===== src/rtl/instruction_aligner.sv =====
// Realigns a stream of 32-bit little-endian fetch words into whole RISC-V instructions,
// handling 16-bit compressed encodings and 32-bit instructions that straddle two words.
module instruction_aligner #(
    parameter int ADDR_W = 32
) (
    input  logic              clk,
    input  logic              rst,
    input  logic              in_valid,
    input  logic [31:0]       in_word,
    output logic              in_ready,
    input  logic              flush,
    input  logic [ADDR_W-1:0] flush_pc,
    output logic              out_valid,
    output logic [31:0]       out_instr,
    output logic [ADDR_W-1:0] out_pc,
    output logic              out_compressed,
    input  logic              out_ready
);

    logic [15:0]       hw_q [3];
    logic [15:0]       hw_d [3];
    logic [1:0]        count_q, count_d;
    logic [ADDR_W-1:0] head_pc_q, head_pc_d;
    logic              skip_low_q, skip_low_d;

    logic              head_compressed;
    logic [1:0]        head_size;
    logic [1:0]        pop_size;
    logic [1:0]        push_size;
    logic [1:0]        wr_idx;
    logic              pop;
    logic              push;
    logic              flush_lsb_unused;

    assign flush_lsb_unused = flush_pc[0];

    assign head_compressed = (hw_q[0][1:0] != 2'b11);
    assign head_size       = head_compressed ? 2'd1 : 2'd2;

    assign out_valid      = !flush && (count_q >= head_size);
    assign in_ready       = !flush && (count_q <= 2'd1);
    assign out_instr      = head_compressed ? {16'h0000, hw_q[0]} : {hw_q[1], hw_q[0]};
    assign out_pc         = head_pc_q;
    // An empty FIFO holds stale data, so it never reports a compressed head.
    assign out_compressed = (count_q != 2'd0) && head_compressed;

    assign pop       = out_valid && out_ready;
    assign push      = in_valid && in_ready;
    assign pop_size  = pop ? head_size : 2'd0;
    assign push_size = !push ? 2'd0 : (skip_low_q ? 2'd1 : 2'd2);
    // in_ready guarantees count <= 1 on a push, so appended halfwords land at index <= 2.
    assign wr_idx    = count_q - pop_size;

    always_comb begin
        hw_d       = hw_q;
        count_d    = count_q;
        head_pc_d  = head_pc_q;
        skip_low_d = skip_low_q;

        if (flush) begin
            count_d    = 2'd0;
            head_pc_d  = {flush_pc[ADDR_W-1:1], 1'b0};
            skip_low_d = flush_pc[1];
        end else begin
            case (pop_size)
                2'd1: begin
                    hw_d[0] = hw_q[1];
                    hw_d[1] = hw_q[2];
                end
                2'd2: begin
                    hw_d[0] = hw_q[2];
                end
                default: begin
                end
            endcase

            if (push) begin
                if (skip_low_q) begin
                    hw_d[wr_idx] = in_word[31:16];
                    skip_low_d   = 1'b0;
                end else begin
                    hw_d[wr_idx]         = in_word[15:0];
                    hw_d[wr_idx + 2'd1]  = in_word[31:16];
                end
            end

            count_d = count_q - pop_size + push_size;

            if (pop) begin
                head_pc_d = head_pc_q + ADDR_W'(head_compressed ? 3'd2 : 3'd4);
            end
        end
    end

    always_ff @(posedge clk) begin
        if (rst) begin
            count_q    <= 2'd0;
            head_pc_q  <= '0;
            skip_low_q <= 1'b0;
        end else begin
            count_q    <= count_d;
            head_pc_q  <= head_pc_d;
            skip_low_q <= skip_low_d;
        end
    end

    // Halfword storage carries no control meaning, so it is left out of reset.
    always_ff @(posedge clk) begin
        hw_q <= hw_d;
    end

endmodule


===== config.mk =====
export PLATFORM = ihp-sg13g2
export DESIGN_NAME = instruction_aligner
export DESIGN_NICKNAME = d
export VERILOG_FILES = /design/src/rtl/instruction_aligner.sv
export SDC_FILE = /design/constraint.sdc
export NUM_CORES = 1
export LEC_CHECK = 0
export CAP_MARGIN = 25
export CORE_MARGIN = 18
export CORE_UTILIZATION = 40
export CTS_CLUSTER_DIAMETER = 80
export DETAILED_ROUTE_END_ITERATION = 8
export DONT_BUFFER_PORTS = 1
export SLEW_MARGIN = 10
export SYNTH_ARGS = -nofsm -noshare
export SYNTH_HDL_FRONTEND = slang
export SYNTH_SLANG_ARGS = --single-unit

===== constraint.sdc =====
create_clock -name clk -period 3.8 [get_ports clk]
set_input_delay 0.95 -clock clk [delete_from_list [all_inputs] [get_ports clk]]
set_output_delay 0.95 -clock clk [all_outputs]
set_load 0.02 [all_outputs]

==> flow_summary.json, run 1 <==
{
  "status": "finished with violations",
  "violations": "fanout limit",
  "place.gp.congestion": 0.522,
  "timing.rr.end": "hw_q[12]",
  "vias": 4307,
  "post-route-util": 0.459,
  "cts_root_buffer": "buf_8",
  "path_cells": "nand2_1 > buf_1 > nor2_1",
  "whs_endpoint": "hw_q[6]",
  "finalWorstSetupSlack_ps": 1400,
  "drive_gt1_frac": 0.0479,
  "clkPwrFrac": 0.369,
  "hold_class": "reg2reg",
  "grt_pass1_vias": 4321,
  "rsz0062_at_grt": "no",
  "fin_crit_ps": 2400,
  "portBuffers": 0,
  "crit_fanout": 8,
  "drv_fanout": 1,
  "p_sw_frac": 0.196,
  "endpoint_kind": "primary output",
  "chipWidth_um": 187,
  "yosysUniqueCellTypes": 34,
  "clk_path_buf_depth": 2,
  "whs_ps": 332,
  "tightest_slew_ps": 598,
  "wl_um": 21300,
  "synth_area_leaders": "dfrbpq_1, o21ai_1, a21oi_1, mux2_1, nand2_1",
  "ctsResizeCount": 0,
  "clk_pin_slew_ps": 30,
  "antenna_found_initial": 0,
  "synth_top_area_share": 0.440,
  "die_area_um2": 35000,
  "yosysMostFrequentCell": "dfrbpq_1",
  "worst_setup_path_start_kind": "flip-flop",
  "powerDensity_nw_per_um2": 248,
  "leakage_nw": 797,
  "power_switching_mw": 0.496,
  "wl_per_cell_um": 30.9,
  "ctsHoldBuffers": 0,
  "worst-path-buf-inv": 1,
  "fin_crit_sh": 0.631,
  "reg2regPathDepth": 8,
  "crit_cells": 3,
  "areaGrowthSynthToFinish_pct": 11.8,
  "hpwl_um": 17000,
  "hold_viol_final": 0,
  "p_int_mw": 2.03,
  "clock_latency_ps": 300,
  "grt-ovfl-total": 0,
  "max_cap_viol_count": 0,
  "viasPerCell": 6.25,
  "rr_startpoint": "hw_q[33]",
  "p_seq_frac": 0.551,
  "core_um2": 22200,
  "htreeDepth": 4,
  "max_stage_delay_ps": 340,
  "preCtsSetupSlack_ps": 1200,
  "grt_max_degree": 33,
  "dr.first_iter.drc_count": 347,
  "rrSetupSlack_ps": 1480,
  "cts_tree": "done",
  "crit_family": "simple AND/OR/NAND/NOR gates",
  "antenna_left": 0,
  "first_pass_iters": 4,
  "synth_area_um2": 9130,
  "hold_depth": 1,
  "grt_pass1_wl_um": 31700,
  "tns_ps": 0,
  "p_total_mw": 2.53,
  "ys_seq_elements": 82,
  "diodes": 0,
  "post-cts-setup-buffers": 0,
  "clock_sinks": 82,
  "io_pins": 136,
  "cp.required_ps": 2850,
  "combPwrFrac": 0.080,
  "initial_core_util": 0.411,
  "peakVddDrop_v": 0.00325,
  "num_tap_cells": 0,
  "critPathArrivalTime_ps": 1450,
  "setup_viol": 0,
  "synthFlopType": "dfrbpq_1",
  "yosysTopAreaCell": "dfrbpq_1",
  "synth_seq_area_share": 0.440,
  "finalMaxSlewViolations": 0,
  "cp_slowest_cell": "nand2_1",
  "avgSynthCellArea_um2": 15.1,
  "clock_skew_ps": 9.31,
  "synthTopCellsByCount": "dfrbpq_1, o21ai_1, a21oi_1",
  "hp-start": "hw_q[6]",
  "max_slew_margin": 0.762,
  "yosys_warnings": 1,
  "drc_errors": 0,
  "synth_cells": 604,
  "max_freq_mhz": 417,
  "nets": 746,
  "crit_type": "reg2out",
  "cts_buffers": 17,
  "rows": 39,
  "die_h_um": 187,
  "grt.total_usage": 0.0822
}
[final cells by class]
type,instances,area [um2]
multi-input cells,424,4320
tie cells,83,602
clock buffers,17,749
repair buffers,39,283
fillers,1342,12000
flip-flops and latches,82,4020
inverters,30,165
clock inverters,14,76.2
[power groups by stage]
| stage | logic, mW | clock network, mW | registers (mW) |
|---|---|---|---|
| final | 0.203 | 0.933 | 1.39 |
| after global routing | 0.229 | 0.997 | 1.40 |
| after CTS | 0.202 | 0.952 | 1.40 |
| after detailed placement | 0.200 | 0 | 1.41 |
| after global placement | 0.196 | 0 | 1.40 |
| after floorplan | 0.207 | 0 | 1.36 |
[metrics by stage]
stage,instance area (um2),std cells
3_5_place_dp,9380,658
3_3_place_gp,9380,658
5_1_grt,10200,689
4_1_cts,10200,689
2_1_floorplan,9720,685
6_report,10200,689
[layer usage]
| metal | routed length [um] | global-route usage | part of all wire | vias to the layer above |
|---|---|---|---|---|
| Metal5 | 23 | 0 | 0.0011 | - |
| Metal3 | 9560 | 0.128 | 0.45 | 136 |
| Metal2 | 10800 | 0.208 | 0.51 | 1954 |
| Metal4 | 924 | 0.00128 | 0.043 | 5 |
| Metal1 | - | - | - | 2212 |
[registers in the layout, summed over array words and instances (netlist names)]
signal	count
hw_q	48
skip_low_q	1
count_q	2
out_pc	31
[worst max-delay path by stage]
stage                     startpoint       endpoint  slack (ps)
after floorplan                flush       in_ready        1370
after global placement     out_ready       hw_q[12]        1240
after detailed placement   out_ready       hw_q[12]        1200
after CTS                   hw_q[33]  out_instr[31]        1340
after global routing        hw_q[33]  out_instr[31]        1240
final                       hw_q[33]  out_instr[26]        1400
[cells in the final DEF (no fill, tap or decap), types with 12 or more instances in the layout]
cell       n
dfrbpq_1  82
nand4_1   12
nand3_1   18
nand2_1   54
mux2_1    24
tiehi     82
a22oi_1   36
xnor2_1   23
a21o_1    21
buf_1     39
o21ai_1   75
a21oi_1   60
inv_1     43
and2_1    24
buf_16    16
nor2_1    33
[kinds of logic (layout without fill, tap and decap cells)]
| family | Yosys count | after routing | share of synthesized area |
|---|---|---|---|
| AO/OA/AOI/OAI | 195 | 195 | 0.211 |
| AND/OR/NAND/NOR | 181 | 181 | 0.176 |
| buffers and inverters | 96 | 100 | 0.0860 |
| flip-flops | 82 | 82 | 0.440 |
| XOR/XNOR | 24 | 24 | 0.0381 |
| multiplexers | 24 | 24 | 0.0477 |
| other | 2 | 83 | 0.00159 |
(Power assumes the default switching activity.)
==> run 2: changes to the inputs <==
==> constraint.sdc (replaced) <==
create_clock -name clk -period 1.9 [get_ports clk]
set_input_delay 0.475 -clock clk [delete_from_list [all_inputs] [get_ports clk]]
set_output_delay 0.475 -clock clk [all_outputs]
set_load 0.02 [all_outputs]
==> run 2 against run 1 <==
  * The run still ends with fanout limit unresolved
  * Global-route usage increased by 0.15 points
  * Die area is the same
  * Wire length up 2.9%
  * Sequential share of layout area shrank 0.65 points
==> flow_summary.json, run 2 (synthesized netlist as in run 1, its figures left out) <==
{
  "leakage_nw": 785,
  "tightest_slew_ps": 370,
  "crit_fanout": 8,
  "core_um2": 22200,
  "grt_max_degree": 33,
  "status": "finished with violations",
  "wl_um": 21900,
  "peakVddDrop_v": 0.00678,
  "max_freq_mhz": 563,
  "wl_per_cell_um": 31.0,
  "place.gp.congestion": 0.527,
  "worst_setup_path_start_kind": "flip-flop",
  "post-route-util": 0.467,
  "clock_latency_ps": 300,
  "cts_root_buffer": "buf_8",
  "clk_pin_slew_ps": 30,
  "viasPerCell": 6.21,
  "stdcell_area_um2": 10400,
  "crit_type": "reg2out",
  "max_slew_margin": 0.852,
  "cts_buffers": 17,
  "antenna_left": 0,
  "grt_pass1_vias": 4287,
  "placed_cell_area_um2": 9520,
  "initial_core_util": 0.411,
  "dr.first_iter.drc_count": 305,
  "setup_viol": 0,
  "die_h_um": 187,
  "clock_sinks": 82,
  "ctsHoldBuffers": 0,
  "chipWidth_um": 187,
  "critPathArrivalTime_ps": 1300,
  "layout_common_cells": "dfrbpq_1, tiehi, o21ai_1",
  "rows": 39,
  "max_cap_viol_count": 0,
  "io_pins": 136,
  "die_area_um2": 35000,
  "hold_class": "in2reg",
  "diodes": 0,
  "largest-register": "hw_q",
  "rrSetupSlack_ps": 220,
  "areaGrowthSynthToFinish_pct": 13.6,
  "drv_fanout": 1,
  "hpwl_um": 17300,
  "p_total_mw": 5.09,
  "cts_tree": "done",
  "antenna_found_initial": 0,
  "clock_skew_ps": 5.99,
  "portBuffers": 0,
  "violations": "fanout limit",
  "filler_cell_count": 1346,
  "drc_errors": 0,
  "grt.total_usage": 0.0837,
  "fin_crit_sh": 0.934,
  "htreeDepth": 4,
  "fin_crit_ps": 1780,
  "endpoint_kind": "primary output",
  "first_pass_iters": 4,
  "finalMaxSlewViolations": 0,
  "grt_pass1_wl_um": 32100,
  "hold_viol_final": 0,
  "multiInputGateArea_um2": 4350,
  "vias": 4394,
  "grt-ovfl-total": 0,
  "clk_path_buf_depth": 2,
  "drive_gt1_frac": 0.0651,
  "post-cts-setup-buffers": 0,
  "powerDensity_nw_per_um2": 491,
  "seqCellArea_um2": 4020,
  "num_tap_cells": 0,
  "nets": 764,
  "rsz0062_at_grt": "no",
  "largest_reg_flops": 48,
  "cp.required_ps": 1420
}
run 2: changes by cell type in the layout (fill, tap and decap cells not counted), sizes merged:
cell	before	now
buf	56	74
run 2: layout make-up:
class | instances | area share
timing repair buffer | 57 | 0.0406
sequential | 82 | 0.387
tie | 83 | 0.0580
clock inverter | 14 | 0.00734
clock buffer | 17 | 0.0722
inverter | 30 | 0.0159
multi-input combinational | 424 | 0.419
run 2: critical path, stage by stage (launching register included):
cell      delay, ps
dfrbpq_1        320
nand2_2         150
a21o_1          200
buf_1           160
and2_1          170
run 2: metrics by stage:
stage / hold WS (ps) / instances / setup slack [ps] / TNS, ps
floorplan: 307 / 685 / 333 / 0
global placement: 322 / 676 / 195 / 0
detailed placement: 324 / 676 / 166 / 0
CTS: 213 / 707 / -36.5 / -233
global route: 199 / 707 / 17.7 / 0
finish: 227 / 707 / 125 / 0
run 2: metal layers:
layer,part of all wire,track usage,vias to the layer above,wire length [um]
Metal1,-,-,2245,-
Metal2,0.52,0.214,2015,11400
Metal3,0.44,0.130,129,9740
Metal4,0.035,0,5,758
Metal5,0.0010,0,-,23
run 2: repair_timing:
item	4_1_cts	5_1_grt
setup endpoints to repair	8	9
gates resized for setup	1	9
cloned	0	0
run 2: path summary, 6_finish.rpt:
| path | startpoint | to | cells past startpoint |
|---|---|---|---|
| hold reg to reg | hw_q[0] | hw_q[0] | 1 |
| setup / recovery | hw_q[32] | out_valid | 4 |
| setup reg to reg | out_pc[2] | out_pc[23] | 7 |
| hold / removal | rst | out_pc[11] | 1 |
run 2: power breakdown:
| part | internal [mW] | switching (mW) |
|---|---|---|
| combinational | 0.176 | 0.255 |
| clock | 1.28 | 0.598 |
| sequential | 2.62 | 0.165 |
